[config.mk]
export PLATFORM = asap7
export DESIGN_NAME = lsu_ctrl
export DESIGN_NICKNAME = d
export VERILOG_FILES = /design/src/rtl/lsu_pkg.sv /design/src/rtl/lsu_align.sv /design/src/rtl/lsu_ctrl.sv
export SDC_FILE = /design/constraint.sdc
export NUM_CORES = 1
export LEC_CHECK = 0
export BUFFER_PORTS_ARGS = -buffer_cell BUFx2_ASAP7_75t_R
export CORE_ASPECT_RATIO = 0.6
export CORE_MARGIN = 2
export CORE_UTILIZATION = 35
export CORNER = WC
export CTS_CLUSTER_DIAMETER = 8
export DETAILED_ROUTE_END_ITERATION = 6
export PLACE_DENSITY = 0.56
export RECOVER_POWER = 25
export SYNTH_ARGS = -nofsm -noshare
export SYNTH_HDL_FRONTEND = slang
export SYNTH_SLANG_ARGS = --single-unit
export TNS_END_PERCENT = 100
[constraint.sdc]
# times in ps, capacitances in fF
create_clock -name clk -period 580 [get_ports clk]
set_input_delay 116 -clock clk [delete_from_list [all_inputs] [get_ports clk]]
set_output_delay 116 -clock clk [all_outputs]
set_load 1 [all_outputs]
[src/rtl/lsu_pkg.sv]
// Shared definitions for the load/store sequencer: FSM states, access sizes
// and the func3 codes for every load and store flavour.
package lsu_pkg;

  typedef enum logic [2:0] {
    ST_IDLE,
    ST_REQ0,
    ST_WAIT0,
    ST_REQ1,
    ST_WAIT1,
    ST_DONE
  } state_t;

  typedef enum logic [1:0] {
    SZ_BYTE,
    SZ_HALF,
    SZ_WORD
  } size_t;

  localparam logic [2:0] F3_LB  = 3'b000;
  localparam logic [2:0] F3_LH  = 3'b001;
  localparam logic [2:0] F3_LW  = 3'b010;
  localparam logic [2:0] F3_LBU = 3'b100;
  localparam logic [2:0] F3_LHU = 3'b101;
  localparam logic [2:0] F3_SB  = 3'b000;
  localparam logic [2:0] F3_SH  = 3'b001;
  localparam logic [2:0] F3_SW  = 3'b010;

  // Codes not listed fall through to a full word.
  function automatic size_t size_of(input logic [2:0] fun3);
    case (fun3)
      F3_LB, F3_LBU: return SZ_BYTE;
      F3_LH, F3_LHU: return SZ_HALF;
      default:       return SZ_WORD;
    endcase
  endfunction

  function automatic logic [3:0] size_mask(input size_t sz);
    case (sz)
      SZ_BYTE: return 4'b0001;
      SZ_HALF: return 4'b0011;
      default: return 4'b1111;
    endcase
  endfunction

endpackage

[src/rtl/lsu_align.sv]
// Combinational lane handling: byte mask, beat split decision, store data
// placement and load data extraction/extension.
module lsu_align
  import lsu_pkg::*;
(
  input  logic [2:0]  fun3,
  input  logic [1:0]  offset,
  input  logic [31:0] wdata,
  input  logic [31:0] slot0,
  input  logic [31:0] slot1,
  output logic [7:0]  mask8,
  output logic        two_beats,
  output logic [63:0] store64,
  output logic [31:0] load_data
);

  logic [4:0]  sh;
  logic [31:0] raw;

  assign sh        = {offset, 3'b000};
  assign mask8     = {4'b0000, size_mask(size_of(fun3))} << offset;
  assign two_beats = |mask8[7:4];
  assign store64   = {32'h0000_0000, wdata} << sh;

  // The two beats form one 64-bit window; the access starts at byte offset.
  assign raw = 32'({slot1, slot0} >> sh);

  always_comb begin
    load_data = raw;
    case (fun3)
      F3_LB:   load_data = {{24{raw[7]}}, raw[7:0]};
      F3_LH:   load_data = {{16{raw[15]}}, raw[15:0]};
      F3_LBU:  load_data = {24'h000000, raw[7:0]};
      F3_LHU:  load_data = {16'h0000, raw[15:0]};
      default: load_data = raw;
    endcase
  end

endmodule

[src/rtl/lsu_ctrl.sv]
// Load/store sequencer between the MEM stage and a variable-latency data
// memory port; splits word-crossing accesses into two aligned beats.
//
// state | meaning
// IDLE  | waiting for a request; captures it and issues beat 0
// REQ0  | beat 0 request held until accepted
// WAIT0 | load beat 0 waiting for read data
// REQ1  | beat 1 request held until accepted
// WAIT1 | load beat 1 waiting for read data
// DONE  | completion pulse, stall released
module lsu_ctrl
  import lsu_pkg::*;
#(
  parameter int ADDR_W = 32
) (
  input  logic              clk,
  input  logic              rst,
  input  logic              memread_MEM,
  input  logic              memwrite_MEM,
  input  logic [2:0]        fun3_MEM,
  input  logic [ADDR_W-1:0] addr_MEM,
  input  logic [31:0]       writedata_MEM,
  output logic              stall_o,
  output logic              done_o,
  output logic [31:0]       readdata_o,
  output logic              dm_req_o,
  input  logic              dm_ready_i,
  output logic [ADDR_W-1:0] dm_addr_o,
  output logic [3:0]        dm_we_o,
  output logic [31:0]       dm_wdata_o,
  input  logic              dm_rvalid_i,
  input  logic [31:0]       dm_rdata_i
);

  state_t state;

  logic              is_load;
  logic [2:0]        fun3_q;
  logic [ADDR_W-1:0] addr_q;
  logic [31:0]       wdata_q;
  logic [31:0]       slot0;
  logic [31:0]       slot1;

  logic [2:0]        sel_fun3;
  logic [ADDR_W-1:0] sel_addr;
  logic [31:0]       sel_wdata;
  logic [31:0]       ld_slot0;
  logic [31:0]       ld_slot1;
  logic [ADDR_W-1:0] beat0_addr;
  logic [ADDR_W-1:0] beat1_addr;
  logic [7:0]        mask8;
  logic              two_beats;
  logic [63:0]       store64;
  logic [31:0]       load_data;

  // In IDLE the first beat is built straight from the live MEM-stage inputs.
  assign sel_fun3  = (state == ST_IDLE) ? fun3_MEM      : fun3_q;
  assign sel_addr  = (state == ST_IDLE) ? addr_MEM      : addr_q;
  assign sel_wdata = (state == ST_IDLE) ? writedata_MEM : wdata_q;

  // Returning data is folded in before it is latched so DONE sees the result.
  assign ld_slot0 = (state == ST_WAIT0) ? dm_rdata_i : slot0;
  assign ld_slot1 = (state == ST_WAIT1) ? dm_rdata_i : slot1;

  assign beat0_addr = {sel_addr[ADDR_W-1:2], 2'b00};
  assign beat1_addr = beat0_addr + ADDR_W'(4);

  assign stall_o = (memread_MEM | memwrite_MEM) & (state != ST_DONE);

  lsu_align u_align (
    .fun3      (sel_fun3),
    .offset    (sel_addr[1:0]),
    .wdata     (sel_wdata),
    .slot0     (ld_slot0),
    .slot1     (ld_slot1),
    .mask8     (mask8),
    .two_beats (two_beats),
    .store64   (store64),
    .load_data (load_data)
  );

  always_ff @(posedge clk) begin
    if (rst) begin
      state      <= ST_IDLE;
      is_load    <= 1'b0;
      fun3_q     <= 3'b000;
      addr_q     <= '0;
      wdata_q    <= 32'h0;
      slot0      <= 32'h0;
      slot1      <= 32'h0;
      dm_req_o   <= 1'b0;
      dm_addr_o  <= '0;
      dm_we_o    <= 4'b0000;
      dm_wdata_o <= 32'h0;
      done_o     <= 1'b0;
      readdata_o <= 32'h0;
    end else begin
      done_o <= 1'b0;
      case (state)
        ST_IDLE: begin
          if (memread_MEM | memwrite_MEM) begin
            is_load    <= memread_MEM;
            fun3_q     <= fun3_MEM;
            addr_q     <= addr_MEM;
            wdata_q    <= writedata_MEM;
            dm_req_o   <= 1'b1;
            dm_addr_o  <= beat0_addr;
            dm_we_o    <= memread_MEM ? 4'b0000 : mask8[3:0];
            dm_wdata_o <= memread_MEM ? 32'h0 : store64[31:0];
            state      <= ST_REQ0;
          end
        end
        ST_REQ0: begin
          if (dm_ready_i) begin
            if (is_load) begin
              dm_req_o <= 1'b0;
              state    <= ST_WAIT0;
            end else if (two_beats) begin
              dm_addr_o  <= beat1_addr;
              dm_we_o    <= mask8[7:4];
              dm_wdata_o <= store64[63:32];
              state      <= ST_REQ1;
            end else begin
              dm_req_o <= 1'b0;
              done_o   <= 1'b1;
              state    <= ST_DONE;
            end
          end
        end
        ST_WAIT0: begin
          if (dm_rvalid_i) begin
            slot0 <= dm_rdata_i;
            if (two_beats) begin
              dm_req_o   <= 1'b1;
              dm_addr_o  <= beat1_addr;
              dm_we_o    <= 4'b0000;
              dm_wdata_o <= 32'h0;
              state      <= ST_REQ1;
            end else begin
              readdata_o <= load_data;
              done_o     <= 1'b1;
              state      <= ST_DONE;
            end
          end
        end
        ST_REQ1: begin
          if (dm_ready_i) begin
            dm_req_o <= 1'b0;
            if (is_load) begin
              state <= ST_WAIT1;
            end else begin
              done_o <= 1'b1;
              state  <= ST_DONE;
            end
          end
        end
        ST_WAIT1: begin
          if (dm_rvalid_i) begin
            slot1      <= dm_rdata_i;
            readdata_o <= load_data;
            done_o     <= 1'b1;
            state      <= ST_DONE;
          end
        end
        ST_DONE: state <= ST_IDLE;
        default: state <= ST_IDLE;
      endcase
    end
  end

endmodule

==> key figures, run 1 <==
Status
  – Run status: complete, no violations

Finish
  – Final Non-Filler Cells: 2132
  – Most frequent cells in the layout: BUFx2 (280), NAND2x1 (256), OA211x2 (227), DFFHQNx1 (223), INVx1 (157)
  – Share of post-route cells with drive strength above 1: 0.405
  – Final Core Density: 0.385
  – Commonest non-fill, non-tap cell in the layout: BUFx2
  – FILL cells: 3137
  – Nets: 2042
  – Synthesis-to-finish area growth: 7.39%
  – Reg area: about 66 µm²
  – Antenna cells: 0
  – Area of the multi-input gates: 130 µm²

GRT
  – Largest net degree at the start of global routing: a little under 70
  – M4 Track Usage GR: 0.0564
  – Vias in the first global route: 15.4k
  – GRT Util Overall: 0.0912
  – Busiest layer in global routing: M2
  – GR Util M2: 0.251
  – Grt M3 use: 0.127
  – GRT overflow: 0
  – First-pass GRT wire length: 9.89 mm

Timing
  – Slew Limit Fails: 0
  – Final setup TNS: 0 ps
  – Final min period: between 500 and 600 ps
  – Worst slew pin tran: 218 ps
  – Rel. slew slack: 0.318
  – Final Cycle Share: 0.981
  – Upper clock frequency limit: 1.76 GHz
  – Fin Clk Skew: 12.9 ps
  – Unrepaired setup endpoints after global routing: yes
  – Final Hold Violating Endpoints: 0
  – Fin Hold WS: between 30 and 40 ps
  – Final setup viols: 0

Place
  – IO Port Bufs: 205
  – Placed cell count: 2085
  – Detail Placement HPWL: around 5.4 mm
  – RePlAce Congestion: about 0.61

Clock network
  – CTS max path bufs: 3
  – Clock-pin slew of the registers on the worst-case setup and hold paths: about 25 ps
  – CTS tree: done
  – Inserted Clock Buffers: 21
  – Clock sink count: around 230
  – CTS H-tree lvls: 1
  – Clock root buffer: BUFx8
  – Cts hold-fix bufs: 0
  – Worst skew pair latency: 131 ps

Route
  – First-pass iteration count of the detailed router: 5
  – DRC Markers: 0
  – Total number of vias: 18.4k
  – Iter 0 DRT Violations: 643
  – Post-route ant nets: 0
  – Routed wire length: 7.06 mm
  – Drt wl/cell: 3.31 µm
  – Via-to-Cell Ratio: 8.65

Power and ir drop
  – Total power: slightly below 3 mW
  – Leak: 2950 nW
  – Worst VDD drop: 4720 µV
  – Pwr/cell area: 12100 nW/µm²

Yosys
  – Synth area leader: DFFHQNx1
  – Synthesized instance count: 1921
  – Ys async rst share: 0
  – Netlist Area Pre-Place: around 230 µm²
  – YS warnings: 1
  – Yosys reg bits: 227
  – Synth top area cells: DFFHQNx1 (29%), OA211x2 (12%), NAND2x1 (9.8%)
  – Post-synth top area share: 0.289
  – Main flop type after synthesis: DFFHQNx1
  – Sequential fraction of the synthesis area: 0.289
  – Mapped Avg Cell Area: 0.119 µm²
  – Synth cell types: 46

Floorplanning
  – Die height: 23.8 µm
  – Core ar.: 640 µm²
  – Starting density of the core: 0.358
  – Total Die Area: 883 µm²
  – Die Width: about 37 µm
  – # rows: a little over 70
  – # IOs: approximately 210

Setup path
  – Worst Setup End Kind: flop
  – Critical-path top delay cell: DFFHQNx3
  – Max stage delay on crit path: between 100 and 150 ps
  – Req. time, crit path: approximately 690 ps
  – Critical path type: flop to flop
  – Crit path top cell by count: AND5x2
  – Data arrival time of the critical path: slightly below 700 ps
  – Crit-path max FO: 8
  – CP Launch Type: flop
  – Crit path cell chain: BUFx2 -> AND5x1 -> AO21x1 -> AND5x2 -> AND5x2 -> AND3x1 -> OA31x2

Hold path
  – Min-Delay Path Class: input pin to flop

Job
  – Max-capacitance violation count: 0
## Yosys cell counts, types with 32 or more instances
library cell / number
AND2x2: 61
OR3x1: 88
BUFx2: 287
AO21x1: 91
INVx1: 159
AOI21x1: 32
OA21x2: 57
OA211x2: 227
NOR2x1: 34
AND3x1: 85
NAND2x1: 257
BUFx3: 34
AO221x1: 56
DFFHQNx1: 227
## per-layer routing
metal / share of wire / wire length [µm] / up-vias
M1: - / - / 6671
M2: 0.44 / 3120 / 10000
M3: 0.35 / 2440 / 1528
M4: 0.17 / 1210 / 211
M5: 0.042 / 293 / 0
M6: 0 / 0 / 0
M7: 0 / 0 / -
## layout make-up
cell class              instances  area share
well taps                     181      0.0214
multi-input cells            1199       0.529
inverters                     159      0.0285
tie cells                       2    0.000355
clock buffers                  28      0.0307
clock inverters                 9      0.0120
flip-flops and latches        227       0.269
repair buffers                327       0.109
## registers in the layout (all words and copies together), names as in the netlist
register / flops
is_load: 1
state: 3
dm_addr_o: 30
slot1: 24
fun3_q: 3
done_o: 1
dm_req_o: 1
wdata_q: 32
dm_we_o: 4
addr_q: 32
readdata_o: 32
slot0: 32
dm_wdata_o: 32
## report_power, final
part / switching (mW) / internal [mW]
Combinational: 1.00 / 0.884
Sequential: 0.0957 / 0.585
Clock: 0.179 / 0.231
Total: 1.28 / 1.70
## metrics by stage
step	setup slack (ps)	area, µm²
floorplan	37.6	229
global placement	-1.74	234
detailed placement	-7.10	234
CTS	1.07	245
global route	-0.234	246
finish	10.9	246
## worst max-delay path: cells and delay by family, from the launching register on
family,cells,cell delay (ps)
flip-flops,1,115
AND/OR/NAND/NOR,4,281
buffers and inverters,1,63
AO/OA/AOI/OAI,2,80
## worst paths after layout
kind	start	end	slack [ps]	cells past startpoint
max	state[2]	dm_addr_o[30]	11	7
min	dm_rdata_i[29]	slot0[29]	36	2
max reg2reg	state[2]	dm_addr_o[30]	11	7
min reg2reg	readdata_o[23]	readdata_o[23]	92	1
## what timing repair did
| action | 4_1_cts | 5_1_grt |
|---|---|---|
| pin swaps | 1 | 5 |
| setup endpoints to repair | 11 | 64 |
| resized for setup | 4 | 14 |
| setup buffers | 2 | 8 |
## cells by family (layout without fill, tap and decap cells)
logic type	count (synthesis)	in the layout	synth area share
other	1	2	0.000191
AND/OR/NAND/NOR	597	597	0.239
buffers and inverters	494	523	0.145
XOR/XNOR	23	23	0.0163
flip-flops	227	227	0.289
AO/OA/AOI/OAI	579	579	0.311
(Power assumes the default switching activity.)
==> inputs of run 2 (changes only) <==
==> constraint.sdc (replaced) <==
# times in ps, capacitances in fF
create_clock -name clk -period 550 [get_ports clk]
set_input_delay 110 -clock clk [delete_from_list [all_inputs] [get_ports clk]]
set_output_delay 110 -clock clk [all_outputs]
set_load 1 [all_outputs]
==> run 2 against run 1 <==
Effect of this change:
- hold slack lost 5.1 ps
- total power grew 7.5%
- critical path depth grew 2
- first-iteration DRC count shrank 4.4%
- sequential share of layout area shrank 0.51 points
- maximum frequency grew 3.9%
- die area is the same
- clock skew shrank 0.32 ps
- final area grew 1.9%
- setup slack lost 8.9 ps
- final cell count grew 2.2%
- clock power shrank 1%
- largest cell class unchanged
==> key figures, run 2 (synthesis results as in run 1) <==
Setup path
  – Worst R2R Setup Slack: 2 ps (was 11 ps)
  – Req. time, crit path: 654 ps (was 685 ps)
  – CP Launch Type: flop (unchanged)
  – Critical Path Start: state[1] (was state[2])
  – Reg-to-Reg End: dm_addr_o[27] (was dm_addr_o[30])
  – Worst setup path endpoint: dm_addr_o[27] (was dm_addr_o[30])
  – Critical path type: flop to flop (unchanged)
  – Worst R2R Start: state[1] (was state[2])
  – Worst Setup End Kind: flop (unchanged)
  – FF-to-FF path depth: 9 (was 7)
  – Data arrival time of the critical path: 652 ps (was 674 ps)
  – Crit-path max FO: 6 (was 8)

Finish
  – Reg area: 66.3 µm² (unchanged)
  – Commonest non-fill, non-tap cell in the layout: BUFx2 (unchanged)
  – Area of the multi-input gates: 131 µm² (was 130 µm²)
  – Final Core Density: 0.392 (was 0.385)
  – FILL cells: 3117 (was 3137)
  – Share of post-route cells with drive strength above 1: 0.420 (was 0.405)
  – Antenna cells: 0 (unchanged)
  – Synthesis-to-finish area growth: 9.48% (was 7.39%)
  – Final Non-Filler Cells: 2179 (was 2132)
  – Most frequent cells in the layout: BUFx2 (308), NAND2x1 (254), OA211x2 (227), DFFHQNx1 (223), INVx1 (157) (was BUFx2 (280), NAND2x1 (256), OA211x2 (227), DFFHQNx1 (223), INVx1 (157))
  – Design area: 251 µm² (was 246 µm²)
  – Nets: 2090 (was 2042)

Power and ir drop
  – Int Pwr: 1.83 mW (was 1.70 mW)
  – Pwr/cell area: 12800 nW/µm² (was 12100 nW/µm²)
  – P_sw: 1.37 mW (was 1.28 mW)
  – Logic pwr share: 0.650 (was 0.634)
  – Leak: 3030 nW (was 2950 nW)
  – Net Sw Frac: 0.428 (was 0.429)
  – Share of power burned in registers: 0.224 (was 0.228)
  – Worst VDD drop: 4030 µV (was 4720 µV)
  – Clk pwr share: 0.126 (was 0.138)
  – Total power: 3.20 mW (was 2.98 mW)

Floorplanning
  – Core ar.: 640 µm² (unchanged)
  – # IOs: 208 (unchanged)
  – Die height: 23.8 µm (unchanged)
  – Starting density of the core: 0.358 (unchanged)
  – Die Width: 37.0 µm (unchanged)
  – Total Die Area: 883 µm² (unchanged)
  – # rows: 72 (unchanged)

Job
  – Max-capacitance violation count: 0 (unchanged)

Timing
  – Final Cycle Share: 0.996 (was 0.981)
  – Final WS setup: 2.02 ps (was 10.9 ps)
  – Worst slew pin tran: 214 ps (was 218 ps)
  – Slew Limit Fails: 0 (unchanged)
  – Final Hold Violating Endpoints: 0 (unchanged)
  – Fin Hold WS: 30.9 ps (was 36.0 ps)
  – Final setup viols: 0 (unchanged)
  – Final min period: 548 ps (was 569 ps)
  – Upper clock frequency limit: 1.82 GHz (was 1.76 GHz)
  – Unrepaired setup endpoints after global routing: yes (unchanged)
  – Final setup TNS: 0 ps (unchanged)
  – Rel. slew slack: 0.332 (was 0.318)
  – Fin Clk Skew: 12.6 ps (was 12.9 ps)

Clock network
  – Clock-pin slew of the registers on the worst-case setup and hold paths: 23 ps (was 25 ps)
  – Worst skew pair latency: 129 ps (was 131 ps)
  – CTS H-tree lvls: 1 (unchanged)
  – Inserted Clock Buffers: 19 (was 21)
  – Cts hold-fix bufs: 0 (unchanged)
  – Clock root buffer: BUFx8 (unchanged)
  – CTS max path bufs: 3 (unchanged)
  – Clock sink count: 227 (unchanged)
  – CTS tree: done (unchanged)

Route
  – Top Metal Used: M5 (unchanged)
  – Routed wire length: 7.22 mm (was 7.06 mm)
  – First-pass iteration count of the detailed router: 5 (unchanged)
  – Via-to-Cell Ratio: 8.65 (about the same)
  – Drt wl/cell: 3.31 µm (about the same)
  – DR WL M4: 1.10 mm (was 1.21 mm)
  – Wl on M2: 3.31 mm (was 3.12 mm)
  – DRC Markers: 0 (unchanged)
  – Routed wl M3: 2.51 mm (was 2.44 mm)
  – Iter 0 DRT Violations: 615 (was 643)
  – Post-route ant nets: 0 (unchanged)
  – Total number of vias: 18.8k (was 18.4k)

GRT
  – Largest net degree at the start of global routing: 65 (was 69)
  – GRT Util Overall: 0.0927 (was 0.0912)
  – First-pass GRT wire length: 10.1 mm (was 9.89 mm)
  – Vias in the first global route: 15.4k (about the same)
  – GRT overflow: 0 (unchanged)

Place
  – DP Worst Slack: -3.75 ps (was -7.10 ps)
  – RePlAce Congestion: 0.615 (was 0.605)
  – Placed cell count: 2126 (was 2085)
  – IO Port Bufs: 205 (unchanged)
  – Detail Placement HPWL: 5.58 mm (was 5.43 mm)
  – Dpl cell area: 238 µm² (was 234 µm²)

Status
  – Run status: complete, no violations (unchanged)

Hold path
  – Min-Delay Path Class: input pin to flop (unchanged)
## run 2: power groups by stage
stage | registers, mW | clock network (mW) | logic [mW]
after floorplan | 0.710 | 0 | 1.73
after global placement | 0.731 | 0 | 2.00
after detailed placement | 0.731 | 0 | 2.01
after CTS | 0.717 | 0.407 | 2.02
after global routing | 0.724 | 0.422 | 2.17
final | 0.717 | 0.404 | 2.08
## run 2: worst max-delay path, cell delays in order, from the launching register on
cell and delay [ps]:
DFFHQNx2 101, BUFx6f 40, NAND3x2 34, BUFx6f 39
BUFx6f 25, AO21x1 33, AND5x2 74, AND5x2 76
AND4x1 58, OA31x2 41
## run 2: final cells by class
cell class | instances | share of cell area
Multi-Input combinational cell | 1199 | 0.520
Clock buffer | 23 | 0.0262
Tap cell | 181 | 0.0210
Sequential cell | 227 | 0.264
Timing Repair Buffer | 377 | 0.126
Clock inverter | 11 | 0.0141
Inverter | 159 | 0.0281
Tie cell | 2 | 0.000348
## run 2: what timing repair did
| item | CTS | global route |
|---|---|---|
| hold endpoints to repair | 0 | 0 |
| pin swaps | 2 | 14 |
| setup endpoints to repair | 6 | 76 |
| gates resized for setup | 9 | 28 |
| gates cloned | 0 | 1 |
| setup buffers | 1 | 17 |
## run 2: worst min-delay path by stage
stage,cells past startpoint,slack (ps),from,to
3_3_place_gp,1,91,readdata_o[28],readdata_o[28]
3_5_place_dp,1,89,readdata_o[12],readdata_o[12]
6_report,2,31,addr_MEM[28],addr_q[28]
2_1_floorplan,1,86,readdata_o[10],readdata_o[10]
5_1_grt,2,22,addr_MEM[28],addr_q[28]
4_1_cts,2,21,addr_MEM[28],addr_q[28]
## run 2: per-layer routing
metal  track usage  up-vias
M1               -     6765
M2           0.263    10300
M3           0.131     1560
M4          0.0467      178
M5          0.0202        0
M6               0        0
M7               0        -
==> inputs of run 3 (changes only) <==
--- a/config.mk
+++ b/config.mk
@@ -5,6 +5,7 @@
 export SDC_FILE = /design/constraint.sdc
 export NUM_CORES = 1
 export LEC_CHECK = 0
+export ABC_AREA = 1
 export BUFFER_PORTS_ARGS = -buffer_cell BUFx2_ASAP7_75t_R
 export CORE_ASPECT_RATIO = 0.6
 export CORE_MARGIN = 2
@@ -12,6 +13,7 @@
 export CORNER = WC
 export CTS_CLUSTER_DIAMETER = 8
 export DETAILED_ROUTE_END_ITERATION = 6
+export GPL_TIMING_DRIVEN = 0
 export PLACE_DENSITY = 0.56
 export RECOVER_POWER = 25
 export SYNTH_ARGS = -nofsm -noshare
==> run 3 against run 2 <==
Effect of this change:
- the flow now finishes with violations (setup timing)
- non-clock buffer count increased by 90
- sequential share of layout area decreased by 1.8 points
- total power increased by 2.3%
- hold slack got worse by 9.8 ps
- synthesized cell count decreased by 1.6%
- die area decreased by 2.6%
- setup slack got worse by 13 ps
- sequential cell count unchanged
- largest cell class unchanged
- largest power group unchanged
- highest routed layer is now M6
==> key figures, run 3 <==
Power and ir drop
  – Leak: 3410 nW (was 3030 nW)
  – Worst VDD drop: 4830 µV (was 4030 µV)
  – Pwr/cell area: 12200 nW/µm² (was 12800 nW/µm²)
  – Share of power burned in registers: 0.209 (was 0.224)
  – P_sw: 1.49 mW (was 1.37 mW)
  – Logic pwr share: 0.675 (was 0.650)
  – Int Pwr: 1.79 mW (was 1.83 mW)
  – Clk pwr share: 0.117 (was 0.126)
  – Net Sw Frac: 0.454 (was 0.428)
  – Total power: 3.28 mW (was 3.20 mW)

Timing
  – Slew Limit Fails: 0 (unchanged)
  – Final Cycle Share: 1.02 (was 0.996)
  – Worst slew pin tran: 167 ps (was 214 ps)
  – Fin Hold WS: 21.1 ps (was 30.9 ps)
  – Upper clock frequency limit: 1.78 GHz (was 1.82 GHz)
  – Final min period: 561 ps (was 548 ps)
  – Fin Clk Skew: 12.6 ps (about the same)
  – Unrepaired setup endpoints after global routing: yes (unchanged)
  – Final Hold Violating Endpoints: 0 (unchanged)
  – Rel. slew slack: 0.477 (was 0.332)
  – Final setup viols: 80 (was 0)
  – Final WS setup: -11.3 ps (was 2.02 ps)

Finish
  – Most frequent cells in the layout: BUFx2 (348), DFFHQNx1 (227), INVx1 (219), NOR2x1 (193), AO21x1 (191) (was BUFx2 (308), NAND2x1 (254), OA211x2 (227), DFFHQNx1 (223), INVx1 (157))
  – Reg area: 66.2 µm² (was 66.3 µm²)
  – Share of post-route cells with drive strength above 1: 0.366 (was 0.420)
  – Area of the multi-input gates: 135 µm² (was 131 µm²)
  – Commonest non-fill, non-tap cell in the layout: BUFx2 (unchanged)
  – FILL cells: 3138 (was 3117)
  – Synthesis-to-finish area growth: 20.8% (was 9.48%)
  – Nets: 2318 (was 2090)
  – Final Core Density: 0.432 (was 0.392)
  – Antenna cells: 0 (unchanged)

Setup path
  – Crit-path max FO: 5 (was 6)
  – Worst Setup End Kind: flop (unchanged)
  – CP Launch Type: flop (unchanged)
  – Data arrival time of the critical path: 667 ps (was 652 ps)
  – Critical path type: flop to flop (unchanged)
  – Req. time, crit path: 655 ps (was 654 ps)

Yosys
  – Ys async rst share: 0 (unchanged)
  – Yosys reg bits: 227 (unchanged)
  – Mapped Avg Cell Area: 0.118 µm² (was 0.119 µm²)
  – Netlist Area Pre-Place: 223 µm² (was 229 µm²)
  – Most frequent cell after synthesis: INVx1 (was BUFx2)
  – Synth cell types: 31 (was 46)
  – Synth cell count leaders: INVx1 (228), DFFHQNx1 (227), NOR2x1 (206) (was BUFx2 (287), NAND2x1 (257), DFFHQNx1 (227), OA211x2 (227), INVx1 (159))
  – Main flop type after synthesis: DFFHQNx1 (unchanged)
  – Synthesized instance count: 1890 (was 1921)
  – YS warnings: 1 (unchanged)
  – Synth area leader: DFFHQNx1 (unchanged)
  – Synth top area cells: DFFHQNx1 (30%), OAI21x1 (9.6%), AOI21x1 (8.9%) (was DFFHQNx1 (29%), OA211x2 (12%), NAND2x1 (9.8%))
  – Post-synth top area share: 0.297 (was 0.289)
  – Sequential fraction of the synthesis area: 0.297 (was 0.289)

Floorplanning
  – Die height: 23.5 µm (was 23.8 µm)
  – # IOs: 208 (unchanged)
  – Total Die Area: 860 µm² (was 883 µm²)
  – # rows: 71 (was 72)
  – Starting density of the core: 0.358 (about the same)
  – Die Width: 36.6 µm (was 37.0 µm)
  – Core ar.: 622 µm² (was 640 µm²)

GRT
  – Vias in the first global route: 16.1k (was 15.4k)
  – GRT overflow: 0 (unchanged)
  – GRT Util Overall: 0.0961 (was 0.0927)
  – First-pass GRT wire length: 10.2 mm (was 10.1 mm)
  – Largest net degree at the start of global routing: 23 (was 65)

Job
  – Max-capacitance violation count: 0 (unchanged)

Status
  – Run status: finished with violations (was complete, no violations)
  – Violated checks: setup timing

Place
  – Detail Placement HPWL: 5.81 mm (was 5.58 mm)
  – IO Port Bufs: 205 (unchanged)
  – RePlAce Congestion: 0.600 (was 0.615)

Clock network
  – Worst skew pair latency: 129 ps (about the same)
  – CTS tree: done (unchanged)
  – Clock sink count: 227 (unchanged)
  – Clock root buffer: BUFx8 (unchanged)
  – Inserted Clock Buffers: 18 (was 19)
  – CTS H-tree lvls: 1 (unchanged)
  – CTS max path bufs: 3 (unchanged)
  – Clock-pin slew of the registers on the worst-case setup and hold paths: 24 ps (was 23 ps)

Route
  – Total number of vias: 18.7k (was 18.8k)
  – Routed wire length: 7.34 mm (was 7.22 mm)
  – First-pass iteration count of the detailed router: 4 (was 5)
  – Drt wl/cell: 3.05 µm (was 3.31 µm)
  – DRC Markers: 0 (unchanged)
  – Post-route ant nets: 0 (unchanged)
  – Iter 0 DRT Violations: 266 (was 615)
  – Via-to-Cell Ratio: 7.77 (was 8.65)

Hold path
  – Min-Delay Path Class: input pin to flop (unchanged)
-- run 3: cells by family (layout without fill, tap and decap cells) --
kind of cell / count (synthesis) / count (layout) / synth area share
buffers and inverters: 398 / 731 / 0.105
flip-flops: 227 / 227 / 0.297
XOR/XNOR: 17 / 17 / 0.0123
AO/OA/AOI/OAI: 774 / 774 / 0.387
AND/OR/NAND/NOR: 473 / 474 / 0.198
other: 1 / 2 / 0.000197
-- run 3: worst paths after layout --
check | start | endpoint | slack (ps) | cells after the start
max | state[1] | dm_addr_o[15] | -11 | 14
min | dm_rdata_i[29] | slot0[29] | 21 | 2
max reg2reg | state[1] | dm_addr_o[15] | -11 | 14
min reg2reg | dm_we_o[1] | dm_we_o[1] | 79 | 1
-- run 3: through the flow --
step | instances | TNS [ps] | setup slack (ps) | cell area [µm²]
floorplan | 1891 | 0 | 0.669 | 223
global placement | 2274 | -10595 | -119 | 243
detailed placement | 2274 | -11024 | -123 | 243
CTS | 2351 | -317 | -8.73 | 260
global route | 2403 | -2140 | -30.1 | 269
finish | 2403 | -522 | -11.3 | 269
-- run 3: repair_timing --
item	4_1_cts	5_1_grt
setup endpoints to repair	196	164
hold buffers	0	0
gates cloned	3	8
resized for setup	137	97
pin swaps	43	61
setup buffers	42	46
-- run 3: metal layers --
layer | vias to the layer above | wire length (µm) | global-route usage
M7 | - | 0 | 0
M6 | 0 | 1 | 0
M5 | 6 | 234 | 0.0193
M4 | 190 | 915 | 0.0384
M3 | 1274 | 2950 | 0.162
M2 | 10300 | 3230 | 0.253
M1 | 6887 | - | -
-- run 3: power groups by stage --
stage | sequential [mW] | combinational (mW) | clock, mW
final | 0.684 | 2.21 | 0.382
after global routing | 0.691 | 2.29 | 0.400
after CTS | 0.684 | 1.99 | 0.385
after detailed placement | 0.697 | 1.82 | 0
after global placement | 0.696 | 1.81 | 0
after floorplan | 0.688 | 1.47 | 0
-- run 3: layout make-up --
cell class,count,area share
buffer,164,0.0668
clock buffer,23,0.0246
clock inverter,9,0.00743
inverter,232,0.0391
multi-input combinational,1265,0.501
sequential,227,0.246
tap,178,0.0193
tie,2,0.000325
timing repair buffer,303,0.0948
-- run 3: worst max-delay path, stage by stage, from the launching register on --
cell and delay (ps):
DFFHQNx1 82, BUFx6f 38, AND2x4 35, NAND2x2 36
BUFx3 38, AOI21x1 27, AOI21x1 37, NOR2x2 35
OAI21x1 35, BUFx6f 37, BUFx12f 26, INVx8 12
BUFx12f 29, BUFx12f 33, AOI21x1 20
